$ cat src/rtl/display_state_controller.sv
// Debounced three-button front panel: centre button cycles display mode (short) or latches sw into the active slot (long).
// Up/down buttons select the slot; latched_value tracks the selected slot one cycle after any change.
module display_state_controller #(
    parameter int CLK_FREQ        = 100_000_000,
    parameter int SW_WIDTH        = 16,
    parameter int NUM_SLOTS       = 4,
    parameter int DEBOUNCE_CYCLES = CLK_FREQ / 100,
    parameter int LONG_CYCLES     = CLK_FREQ
) (
    input  logic                         clk,
    input  logic                         reset,
    input  logic [SW_WIDTH-1:0]          sw,
    input  logic                         btn_c,
    input  logic                         btn_u,
    input  logic                         btn_d,
    output logic [SW_WIDTH-1:0]          latched_value,
    output logic [$clog2(NUM_SLOTS)-1:0] active_slot,
    output logic [1:0]                   display_mode,
    output logic [NUM_SLOTS-1:0]         slot_valid,
    output logic                         latch_pulse
);

    localparam int SLOT_W = $clog2(NUM_SLOTS);
    localparam int DB_W   = (DEBOUNCE_CYCLES > 1) ? $clog2(DEBOUNCE_CYCLES) : 1;
    localparam int HOLD_W = (LONG_CYCLES > 1) ? $clog2(LONG_CYCLES) : 1;
    localparam logic [DB_W-1:0]   DB_LAST   = DB_W'(DEBOUNCE_CYCLES - 1);
    localparam logic [HOLD_W-1:0] HOLD_LAST = HOLD_W'(LONG_CYCLES - 1);

    typedef enum logic [1:0] {
        IDLE      = 2'd0,
        PRESSED   = 2'd1,
        LONG_HELD = 2'd2
    } press_state_t;

    // Bit 0 = centre, bit 1 = up, bit 2 = down.
    logic [2:0]      btn_raw;
    logic [2:0]      sync_a;
    logic [2:0]      sync_b;
    logic [2:0]      deb;
    logic [2:0]      rise;
    logic            c_fall;
    logic [DB_W-1:0] db_cnt [3];

    assign btn_raw = {btn_d, btn_u, btn_c};

    always_ff @(posedge clk) begin
        if (reset) begin
            sync_a <= '0;
            sync_b <= '0;
            deb    <= '0;
            rise   <= '0;
            c_fall <= 1'b0;
            for (int i = 0; i < 3; i++) begin
                db_cnt[i] <= '0;
            end
        end else begin
            sync_a <= btn_raw;
            sync_b <= sync_a;
            rise   <= '0;
            c_fall <= 1'b0;
            for (int i = 0; i < 3; i++) begin
                if (sync_b[i] == deb[i]) begin
                    db_cnt[i] <= '0;
                end else if (db_cnt[i] == DB_LAST) begin
                    // Edge pulses are registered alongside the flip, so they show up the following cycle.
                    deb[i]    <= sync_b[i];
                    db_cnt[i] <= '0;
                    rise[i]   <= sync_b[i];
                    if (i == 0) begin
                        c_fall <= ~sync_b[i];
                    end
                end else begin
                    db_cnt[i] <= db_cnt[i] + DB_W'(1);
                end
            end
        end
    end

    press_state_t      state;
    press_state_t      state_nxt;
    logic [HOLD_W-1:0] hold_cnt;
    logic [HOLD_W-1:0] hold_cnt_nxt;
    logic              short_evt;
    logic              long_evt;

    always_ff @(posedge clk) begin
        if (reset) begin
            state    <= IDLE;
            hold_cnt <= '0;
        end else begin
            state    <= state_nxt;
            hold_cnt <= hold_cnt_nxt;
        end
    end

    always_comb begin
        state_nxt    = state;
        hold_cnt_nxt = hold_cnt;
        short_evt    = 1'b0;
        long_evt     = 1'b0;
        case (state)
            IDLE: begin
                if (rise[0]) begin
                    state_nxt    = PRESSED;
                    hold_cnt_nxt = '0;
                end
            end
            PRESSED: begin
                // Release wins over a simultaneous threshold hit; the counter stops at the threshold.
                if (c_fall) begin
                    state_nxt = IDLE;
                    short_evt = 1'b1;
                end else if (hold_cnt == HOLD_LAST) begin
                    state_nxt = LONG_HELD;
                    long_evt  = 1'b1;
                end else begin
                    hold_cnt_nxt = hold_cnt + HOLD_W'(1);
                end
            end
            LONG_HELD: begin
                if (c_fall) begin
                    state_nxt = IDLE;
                end
            end
            default: state_nxt = IDLE;
        endcase
    end

    logic [SW_WIDTH-1:0] slots [NUM_SLOTS];
    logic                step_up;
    logic                step_dn;

    assign step_up = rise[1] & ~rise[2];
    assign step_dn = rise[2] & ~rise[1];

    always_ff @(posedge clk) begin
        if (reset) begin
            for (int i = 0; i < NUM_SLOTS; i++) begin
                slots[i] <= '0;
            end
            latched_value <= '0;
            active_slot   <= '0;
            display_mode  <= 2'b00;
            slot_valid    <= '0;
            latch_pulse   <= 1'b0;
        end else begin
            latch_pulse <= long_evt;
            // Write uses the slot index from before any same-cycle navigation.
            if (long_evt) begin
                slots[active_slot]      <= sw;
                slot_valid[active_slot] <= 1'b1;
            end
            if (step_up) begin
                active_slot <= active_slot + SLOT_W'(1);
            end else if (step_dn) begin
                active_slot <= active_slot - SLOT_W'(1);
            end
            if (short_evt) begin
                display_mode <= display_mode + 2'd1;
            end
            latched_value <= slots[active_slot];
        end
    end

endmodule

$ cat config.mk
export PLATFORM = ihp-sg13g2
export DESIGN_NAME = display_state_controller
export DESIGN_NICKNAME = d
export VERILOG_FILES = /design/src/rtl/display_state_controller.sv
export SDC_FILE = /design/constraint.sdc
export NUM_CORES = 1
export LEC_CHECK = 0
export ABC_AREA = 0
export BUFFER_PORTS_ARGS = -buffer_cell sg13g2_buf_2
export CORE_AREA = 20 20 182 250
export CTS_BUF_LIST = sg13g2_buf_4 sg13g2_buf_8 sg13g2_buf_16
export DETAILED_ROUTE_END_ITERATION = 6
export DIE_AREA = 0 0 202 270
export PLACE_DENSITY = 0.64
export SLEW_MARGIN = 20
export SYNTH_ARGS = -nofsm -noshare
export SYNTH_HDL_FRONTEND = slang
export SYNTH_SLANG_ARGS = --single-unit
$ cat constraint.sdc
create_clock -name clk -period 1.5 [get_ports clk]
set_input_delay 0.075 -clock clk [delete_from_list [all_inputs] [get_ports clk]]
set_output_delay 0.075 -clock clk [all_outputs]
set_load 0.1 [all_outputs]
==> flow_metrics.tcl, run 1 <==
set metrics [dict create \
    start_util_pct 44.4 \
    first_iter_violations 243 \
    design_area_um2 20800 \
    yosys_warnings 1 \
    nNetsFinal 1287 \
    place_area_um2 18500 \
    track_usage_pct 6.28 \
    drive_gt1_share_pct 12.3 \
    fp.dieH_um 270 \
    reg2regPathDepth 8 \
    antenna_found_initial 0 \
    arrival_ns 1.72 \
    wl_metal3_um 9640 \
    p_leak_nw 1100 \
    tap_cells 0 \
    cts_buffers 49 \
    intPower_w 0.0101 \
    syn-instance-count 879 \
    timing.final.crit_share_pct 97.2 \
    failed_checks "fanout limit" \
    areaGrowthSynthToFinish_pct 27.7 \
    crit_end "slots[3][3]" \
    first_pass_iters 6 \
    ios 46 \
    finalMaxSlewViolations 0 \
    relSlewSlack_pct 84.9 \
    cts-root-buf "buf_8" \
    layout_min_cycle_time_ns 1.46 \
    r2r-end "slots[3][3]" \
    wl_per_cell_um 20.0 \
    skew_ns 0.0190 \
    drc 0 \
    gp_congestion 0.504 \
    p_sw_share_pct 14.1 \
    rsz0062_at_grt "yes" \
    insertion_delay_ns 0.38 \
    portBuffers 45 \
    clk_pin_slew_ns 0.03 \
    viasPerCell 5.15 \
    p_per_area_nw_per_um2 567 \
    max_freq_mhz 686 \
    htree_levels 5 \
    place_inst 1177 \
    drt_wl_total_um 25300 \
    avgSynthCellArea_um2 18.5 \
    dieArea_um2 54500 \
    grt_pass1_vias 6683 \
    ant_nets 0 \
    row_count 60 \
    power.share.sequential_pct 58.6 \
    path_class "reg2reg" \
    syn_area_um2 16300 \
    antennaDiodeCount 0 \
    tightest_slew_ns 0.378 \
    cap_violations 0 \
    end_kind "flip-flop" \
    peakVddDrop_uv 22100 \
    yosysSeqAreaShare_pct 57.4 \
    cts_tree "built" \
    r2r_start "hold_cnt[24]" \
    vias 6511 \
    combPwrFrac_pct 1.6 \
    grt_pass1_wl_um 41000 \
    fin_cells 1265 \
    tns_ns 0 \
    switchingPower_w 0.00166 \
    status "complete, but fails checks" \
    cts.sink_count 191 \
    start_kind "flip-flop" \
    hold_class "in2reg" \
    metal2_length_um 15100 \
    synth_cell_types 31 \
    final_core_util_pct 56.7 \
    hold_viol 0 \
    die_w_um 202 \
    synth_ff_type "dfrbpq_1" \
    ys_seq_elements 191 \
    setup_viol 0 \
    grt_max_degree 17 \
    fanout_violations 1 \
    gr-total-overflow 0 \
    clock_path_buffers 3 \
    worst-r2r-setup-slack_ns 0.04 \
    layout_common_cells "dfrbpq_1 (191), tiehi (191), nand2_1 (123), nor2_1 (103), buf_1 (94)" \
    startpoint "hold_cnt[24]" \
    core_area_um2 36700 \
    fillCellCount 1995 \
    clock_power_share_pct 39.8 \
    cp_max_fo 8 \
    wl_metal4_um 637 \
    critPathRequiredTime_ns 1.76 \
    dpl.hpwl_um 19000 \
]
==> Yosys cell counts (13+ instances only) <==
cell type  instances  area share (%)
xor2_1            36             3.2
dfrbpq_1         191              57
nand4_1           20             1.3
a22oi_1           18             1.2
buf_1             28             1.2
mux4_1            16             3.7
o21ai_1           61             3.4
nand2_1          136             6.1
nor4_1            22             1.5
and2_1            22             1.2
nor3_1            15            0.83
nand3_1           20             1.1
xnor2_1           45             4.0
nor2_1           104             4.6
inv_1             47             1.6
a21oi_1           13            0.72
==> cell families after synthesis <==
group | share of synthesized area (%)
xor+xnor | 7.21
flops | 57.4
mux | 3.74
compound gates | 5.72
simple gates | 20.8
buf+inv | 5.08
other cells | 0.0445
==> flip-flops by register name, summed over array words and instances, names as in the netlist <==
| register | cells |
|---|---|
| display_mode | 2 |
| state | 2 |
| sync_b | 3 |
| active_slot | 2 |
| latched_value | 16 |
| hold_cnt | 27 |
| c_fall | 1 |
| rise | 3 |
| slots | 64 |
| db_cnt | 60 |
| sync_a | 3 |
| deb | 3 |
| latch_pulse | 1 |
| slot_valid | 4 |
==> stage by stage <==
step	total power, W	setup slack [ns]	hold slack (ns)
after floorplan	0.00706	0.00849	0.165
after global placement	0.00712	0.0179	0.230
after detailed placement	0.00712	-0.0863	0.230
after CTS	0.0119	-0.0137	-0.109
after global routing	0.0121	-0.0397	0.159
final	0.0118	0.0427	0.217
==> final cells by class <==
class	count	area (um2)	area share, %
Inverter	47	256	1.23
Clock inverter	1	5.44	0.0261
Sequential cell	191	9360	44.9
Multi-Input combinational cell	591	6190	29.7
Timing Repair Buffer	195	2120	10.2
Tie cell	191	1390	6.66
Clock buffer	49	1500	7.23
==> power by group through the flow <==
stage / registers [W] / clock network (W) / logic, W
after global routing: 0.00690 / 0.00500 / 0.000216
after global placement: 0.00697 / 0 / 0.000148
after floorplan: 0.00697 / 0 / 0.0000908
final: 0.00691 / 0.00470 / 0.000188
after CTS: 0.00691 / 0.00478 / 0.000177
after detailed placement: 0.00697 / 0 / 0.000146
==> worst min path at each step <==
stage / startpoint / endpoint / cells after the start
final: btn_c / sync_a[0] / 3
after global routing: btn_c / sync_a[0] / 3
after CTS: sw[14] / slots[1][14] / 3
after detailed placement: btn_c / sync_a[0] / 2
after global placement: btn_c / sync_a[0] / 2
after floorplan: btn_c / sync_a[0] / 1
==> layer usage <==
metal / global-route usage [%] / share of wire (%) / vias up
Metal2: 16.9 / 59 / 2723
Metal4: 0.285 / 2.5 / 0
Metal1: - / - / 3694
Metal5: 0 / 0 / -
Metal3: 8.96 / 38 / 94
==> what timing repair did <==
item / 4_1_cts / 5_1_grt
hold buffers: 19 / 1
hold endpoints to repair: 69 / 4
setup buffers: 2 / 16
setup endpoints to repair: 17 / 73
gates resized for setup: 4 / 54
pin swaps: 4 / 11
==> critical path, stage by stage, from the launching register on <==
cell and delay (ns):
dfrbpq_1 0.23, nand2b_1 0.11, nand3b_1 0.20, buf_1 0.12, or4_1 0.26, nor4_2 0.13, buf_4 0.17, a22oi_1 0.08
inv_1 0.05
Power figures use the tool's default switching activity.
==> run 2: changes to the inputs <==
--- a/config.mk
+++ b/config.mk
@@ -7,12 +7,14 @@
 export LEC_CHECK = 0
 export ABC_AREA = 0
 export BUFFER_PORTS_ARGS = -buffer_cell sg13g2_buf_2
-export CORE_AREA = 20 20 182 250
+export CELL_PAD_IN_SITES_DETAIL_PLACEMENT = 0
+export CELL_PAD_IN_SITES_GLOBAL_PLACEMENT = 2
+export CORE_AREA = 20 20 197 270
 export CTS_BUF_LIST = sg13g2_buf_4 sg13g2_buf_8 sg13g2_buf_16
 export DETAILED_ROUTE_END_ITERATION = 6
-export DIE_AREA = 0 0 202 270
-export PLACE_DENSITY = 0.64
-export SLEW_MARGIN = 20
+export DIE_AREA = 0 0 217 290
+export PLACE_DENSITY = 0.74
+export SLEW_MARGIN = 10
 export SYNTH_ARGS = -nofsm -noshare
 export SYNTH_HDL_FRONTEND = slang
 export SYNTH_SLANG_ARGS = --single-unit
==> constraint.sdc (replaced) <==
create_clock -name clk -period 1.5 [get_ports clk]
set_input_delay 0.075 -clock clk [delete_from_list [all_inputs] [get_ports clk]]
set_output_delay 0.075 -clock clk [all_outputs]
set_load 0.05 [all_outputs]
==> run 2 against run 1 <==
Effect of this change: the run still ends with fanout limit unresolved; maximum frequency rose by 0.18%; critical path depth rose by 1; non-clock buffer count rose by 10; sequential share of layout area fell by 0.41 points; final cell count rose by 0.79%; clock-buffer cell count did not move; routed wire length rose by 6.4%; die area rose by 15%; power rose by 0.17%; sequential power barely moved; register-to-register slack barely moved.
==> flow_metrics.tcl, run 2 (same netlist as run 1, synthesis figures left out) <==
set metrics [dict create \
    status "complete, but fails checks" \
    failed_checks "fanout limit" \
    final_core_util_pct 48.4 \
    track_usage_pct 5.81 \
    antenna_found_initial 0 \
    wl_per_cell_um 21.1 \
    cpMostUsedCell "buf_1" \
    hold_class "in2reg" \
    setup_viol 0 \
    die_w_um 217 \
    drt_wl_total_um 27000 \
    skew_ns 0.00415 \
    cp_slowest_stage_delay_ns 0.24 \
    drive_gt1_share_pct 13.2 \
    end_kind "flip-flop" \
    cp_slowest_cell "or4_1" \
    first_iter_violations 201 \
    metal2_usage_pct 15.1 \
    max_freq_mhz 687 \
    p_leak_nw 1510 \
    p_per_area_nw_per_um2 562 \
    cap_violations 0 \
    layout_min_cycle_time_ns 1.45 \
    core_area_um2 43400 \
    regMostFlops "slots" \
    hold_viol 0 \
    layout_common_cells "tiehi (191), dfrbpq_1 (189), nand2_1 (123), nor2_1 (104), buf_1 (95)" \
    cp_max_fo 7 \
    power_w 0.0118 \
    tns_ns 0 \
    relSlewSlack_pct 82.2 \
    gr-total-overflow 0 \
    path_cells "nor3_1, nand3b_1, buf_1, or4_1, nor4_2, buf_8, buf_1, a22oi_1, inv_1" \
    portBuffers 45 \
    seq_area_um2 9360 \
    nNetsFinal 1297 \
    p_sw_share_pct 14.2 \
    combPwrFrac_pct 1.6 \
    antennaDiodeCount 0 \
    htree_levels 5 \
    row_count 65 \
    multiInputGateArea_um2 6220 \
    intPower_w 0.0101 \
    finalMaxSlewViolations 0 \
    drc 0 \
    arrival_ns 1.71 \
    power.share.sequential_pct 58.5 \
    peakVddDrop_uv 9090 \
    reg_top3 "slots (64), db_cnt (60), hold_cnt (27)" \
    grt_pass1_wl_um 43200 \
    mostFrequentLayoutCell "tiehi" \
    grt-busiest-layer "Metal2" \
    ios 46 \
    cts_tree "built" \
    grt_max_degree 17 \
    dpl.hpwl_um 20100 \
    tap_cells 0 \
    cts.sink_count 191 \
    clock_path_buffers 3 \
    viasPerCell 5.12 \
    vias 6527 \
    areaGrowthSynthToFinish_pct 28.9 \
    use_metal4_pct 0.0979 \
    first_pass_iters 4 \
    ant_nets 0 \
    clk_pin_slew_ns 0.03 \
    dieArea_um2 62900 \
    critPathRequiredTime_ns 1.76 \
    insertion_delay_ns 0.37 \
    timing.final.crit_share_pct 97.0 \
    path_class "reg2reg" \
    start_kind "flip-flop" \
    cts_buffers 49 \
    whs_ns 0.0216 \
    cts-root-buf "buf_8" \
    fillCellCount 2534 \
    fp.dieH_um 290 \
    rsz0062_at_grt "yes" \
    clock_power_share_pct 39.9 \
    tightest_slew_ns 0.445 \
    gp_congestion 0.510 \
    switchingPower_w 0.00168 \
    fanout_violations 1 \
    largest_reg_flops 64 \
    start_util_pct 37.6 \
    use_metal3_pct 8.71 \
    grt_pass1_vias 6899 \
]
[run 2: cell count changes in the layout (fill, tap and decap cells not counted), moves of 2 or more]
cell      before  now
dfrbpq_1     191  189
buf_4          3    5
buf_8         48   50
nor4_1        21   19
nor4_2         3    5
dfrbpq_2       0    2
buf_2         59   63
[run 2: stage by stage]
step | instances | worst slack, ns | cell area [um2]
detailed placement | 1183 | -0.0385 | 18700
finish | 1275 | 0.0452 | 21000
CTS | 1254 | 0.0194 | 20500
global placement | 1183 | -0.00706 | 18700
global route | 1275 | -0.0619 | 21000
floorplan | 1069 | 0.00889 | 17700
[run 2: worst max-delay path: cells and delay by family (launching register included)]
family                 cells  cell delay, ns
and+or+nand+nor            4            0.70
buffers and inverters      4            0.37
DFF                        1            0.22
AOI/OAI and AO/OA          1            0.06
[run 2: cell type report]
type | count | share of cell area [%]
tie cells | 191 | 6.60
clock inverters | 1 | 0.0259
multi-input cells | 591 | 29.6
clock buffers | 49 | 7.16
flip-flops and latches | 191 | 44.5
repair buffers | 205 | 10.9
inverters | 47 | 1.22
[run 2: per-layer routing]
layer / vias to the layer above / routed length (um)
Metal4: 0 / 381
Metal5: - / 0
Metal3: 47 / 10700
Metal1: 3702 / -
Metal2: 2778 / 15900
[run 2: path summary, 6_finish.rpt]
path	from	endpoint	slack [ns]	depth (start not counted)
max	hold_cnt[8]	slots[3][5]	0.05	9
min reg2reg	sync_a[2]	sync_b[2]	0.26	1
min	reset	sync_a[0]	0.02	3
max reg2reg	hold_cnt[8]	slots[3][5]	0.05	9
[run 2: power by group through the flow]
stage,Combinational [W],Clock [W],Sequential (W)
CTS,0.000190,0.00482,0.00691
finish,0.000194,0.00472,0.00691
floorplan,0.0000908,0,0.00697
global placement,0.000158,0,0.00697
detailed placement,0.000157,0,0.00697
global route,0.000223,0.00501,0.00690
[run 2: what timing repair did]
action / CTS / global route
gates resized for setup: 0 / 45
setup buffers: 1 / 21
pin swaps: 2 / 22
hold buffers: 20 / 0
setup endpoints to repair: 18 / 80
endpoints found under the hold margin: 67 / 0
==> run 3: changes to the inputs <==
--- a/config.mk
+++ b/config.mk
@@ -13,6 +13,7 @@
 export CTS_BUF_LIST = sg13g2_buf_4 sg13g2_buf_8 sg13g2_buf_16
 export DETAILED_ROUTE_END_ITERATION = 6
 export DIE_AREA = 0 0 217 290
+export HOLD_SLACK_MARGIN = 0.05
 export PLACE_DENSITY = 0.74
 export SLEW_MARGIN = 10
 export SYNTH_ARGS = -nofsm -noshare
==> constraint.sdc (replaced) <==
create_clock -name clk -period 1.5 [get_ports clk]
set_input_delay 0.225 -clock clk [delete_from_list [all_inputs] [get_ports clk]]
set_output_delay 0.225 -clock clk [all_outputs]
set_load 0.05 [all_outputs]
==> run 3 against run 2 <==
Effect of this change: the run still ends with fanout limit unresolved; non-clock buffer count decreased by 21; routed wire length decreased by 1.7%; die area unchanged; clock power about the same; critical endpoint is now slots[3][13]; flip-flop and latch count unchanged.
==> flow_metrics.tcl, run 3 (same netlist as run 1, synthesis figures left out) <==
set metrics [dict create \
    status "complete, but fails checks" \
    failed_checks "fanout limit" \
    skew_ns 0.0110 \
    areaGrowthSynthToFinish_pct 26.6 \
    fin_cells 1254 \
    ios 46 \
    reg_top3 "slots (64), db_cnt (60), hold_cnt (27)" \
    mostFrequentLayoutCell "tiehi" \
    rsz0062_at_grt "yes" \
    holdPathEnd "db_cnt[1][4]" \
    path_cells "nand4_1, or2_1, nor4_2, buf_4, a21oi_2, buf_4, a22oi_1, inv_1" \
    start_kind "flip-flop" \
    p_leak_nw 1520 \
    core_area_um2 43400 \
    insertion_delay_ns 0.38 \
    drt_wl_total_um 26500 \
    dieArea_um2 62900 \
    end_kind "flip-flop" \
    first_iter_violations 287 \
    cp_slowest_cell "nor4_2" \
    arrival_ns 1.70 \
    cts_tree "built" \
    track_usage_pct 5.76 \
    antenna_found_initial 0 \
    crit_family "simple AND/OR/NAND/NOR gates" \
    grt_pass1_vias 6744 \
    viasPerCell 5.15 \
    clock_path_buffers 3 \
    cts_buffers 49 \
    grt_max_degree 17 \
    place_inst 1180 \
    fp.dieH_um 290 \
    cp_max_fo 8 \
    critPathRequiredTime_ns 1.76 \
    gp_congestion 0.506 \
    path_class "reg2reg" \
    p_per_area_nw_per_um2 574 \
    dpl.hpwl_um 20000 \
    tightest_slew_ns 0.364 \
    drc 0 \
    hold_start "reset" \
    hold_viol 0 \
    timing.final.crit_share_pct 95.6 \
    vias 6461 \
    peakVddDrop_uv 9270 \
    tap_cells 0 \
    nNetsFinal 1276 \
    whs_ns 0.0959 \
    layout_common_cells "tiehi (191), dfrbpq_1 (189), nand2_1 (135), nor2_1 (104), buf_1 (85)" \
    ant_nets 0 \
    cap_violations 0 \
    start_util_pct 37.6 \
    r2r-end "slots[3][13]" \
    finalMaxSlewViolations 0 \
    first_pass_iters 4 \
    cpMostUsedCell "buf_4" \
    worst-r2r-setup-slack_ns 0.07 \
    reg2regPathDepth 8 \
    regMostFlops "slots" \
    portBuffers 45 \
    dp_worst_setup_slack_ns -0.0188 \
    cp.buffers_inverters 3 \
    fillCellCount 2558 \
    die_w_um 217 \
    clk_pin_slew_ns 0.03 \
    holdPathStages 3 \
    largest_reg_flops 64 \
    startpoint "hold_cnt[23]" \
    gr-total-overflow 0 \
    cts-root-buf "buf_8" \
    layout_min_cycle_time_ns 1.43 \
    wl_per_cell_um 21.1 \
    max_freq_mhz 698 \
    drive_gt1_share_pct 11.5 \
    grt_pass1_wl_um 42600 \
    antennaDiodeCount 0 \
    cp_slowest_stage_delay_ns 0.23 \
    fanout_violations 1 \
    setup_viol 0 \
    hold_class "in2reg" \
    row_count 65 \
    relSlewSlack_pct 85.5 \
    cts.sink_count 191 \
    r2r_start "hold_cnt[23]" \
    layout_setup_ws_ns 0.0667 \
    htree_levels 5 \
]
run 3: worst min-delay path, delay by kind of cell:
| family | cells | cell delay (ns) |
|---|---|---|
| and+or+nand+nor | 1 | 0.07 |
| buffers and inverters | 1 | 0.08 |
| AOI/OAI and AO/OA | 1 | 0.06 |
run 3: repair_timing:
action                                  4_1_cts  5_1_grt
hold buffers                                 19        0
setup buffers                                 2        4
pin swaps                                     3       12
hold endpoints to repair                     65        0
resized for setup                             3       15
endpoints found under the setup margin       16       77
run 3: report_power, final:
| group | internal [W] | total (W) | switching [W] |
|---|---|---|---|
| registers | 0.00691 | 0.00691 | 0.00000369 |
| logic | 0.0000635 | 0.000189 | 0.000125 |
| clock network | 0.00317 | 0.00474 | 0.00157 |
run 3: worst max-delay path by stage:
stage	depth (start not counted)	slack [ns]	to
6_report	8	0.07	slots[3][13]
5_1_grt	9	-0.02	slots[3][5]
4_1_cts	8	0.005	hold_cnt[17]
3_5_place_dp	8	-0.02	slots[3][5]
3_3_place_gp	8	-0.002	slots[3][7]
2_1_floorplan	9	0.009	slots[3][0]
run 3: final cells by class:
cell class                      instances  area (um2)  area share, %
Tie cell                              191        1390           6.72
Clock buffer                           49        1500           7.29
Inverter                               47         256           1.24
Timing Repair Buffer                  184        1950           9.46
Clock inverter                          1        5.44         0.0264
Sequential cell                       191        9360           45.4
Multi-Input combinational cell        591        6170           29.9
run 3: stage by stage:
| stage | cell area (um2) | setup TNS (ns) | util (%) | power [W] |
|---|---|---|---|---|
| final | 20600 | 0 | 47.5 | 0.0118 |
| after global routing | 20600 | -0.0270 | 47.5 | 0.0122 |
| after floorplan | 17700 | 0 | - | 0.00706 |
| after detailed placement | 18700 | -0.165 | 43.0 | 0.00713 |
| after global placement | 18700 | -0.00204 | 43.0 | 0.00713 |
| after CTS | 20500 | 0 | 47.3 | 0.0119 |
run 3: routing by layer:
layer	track usage (%)	up-vias	wire (um)	part of all wire [%]
Metal4	0.0210	0	306	1.2
Metal1	-	3674	-	-
Metal3	8.42	54	10500	39
Metal2	15.4	2733	15700	59
Metal5	0	-	0	0
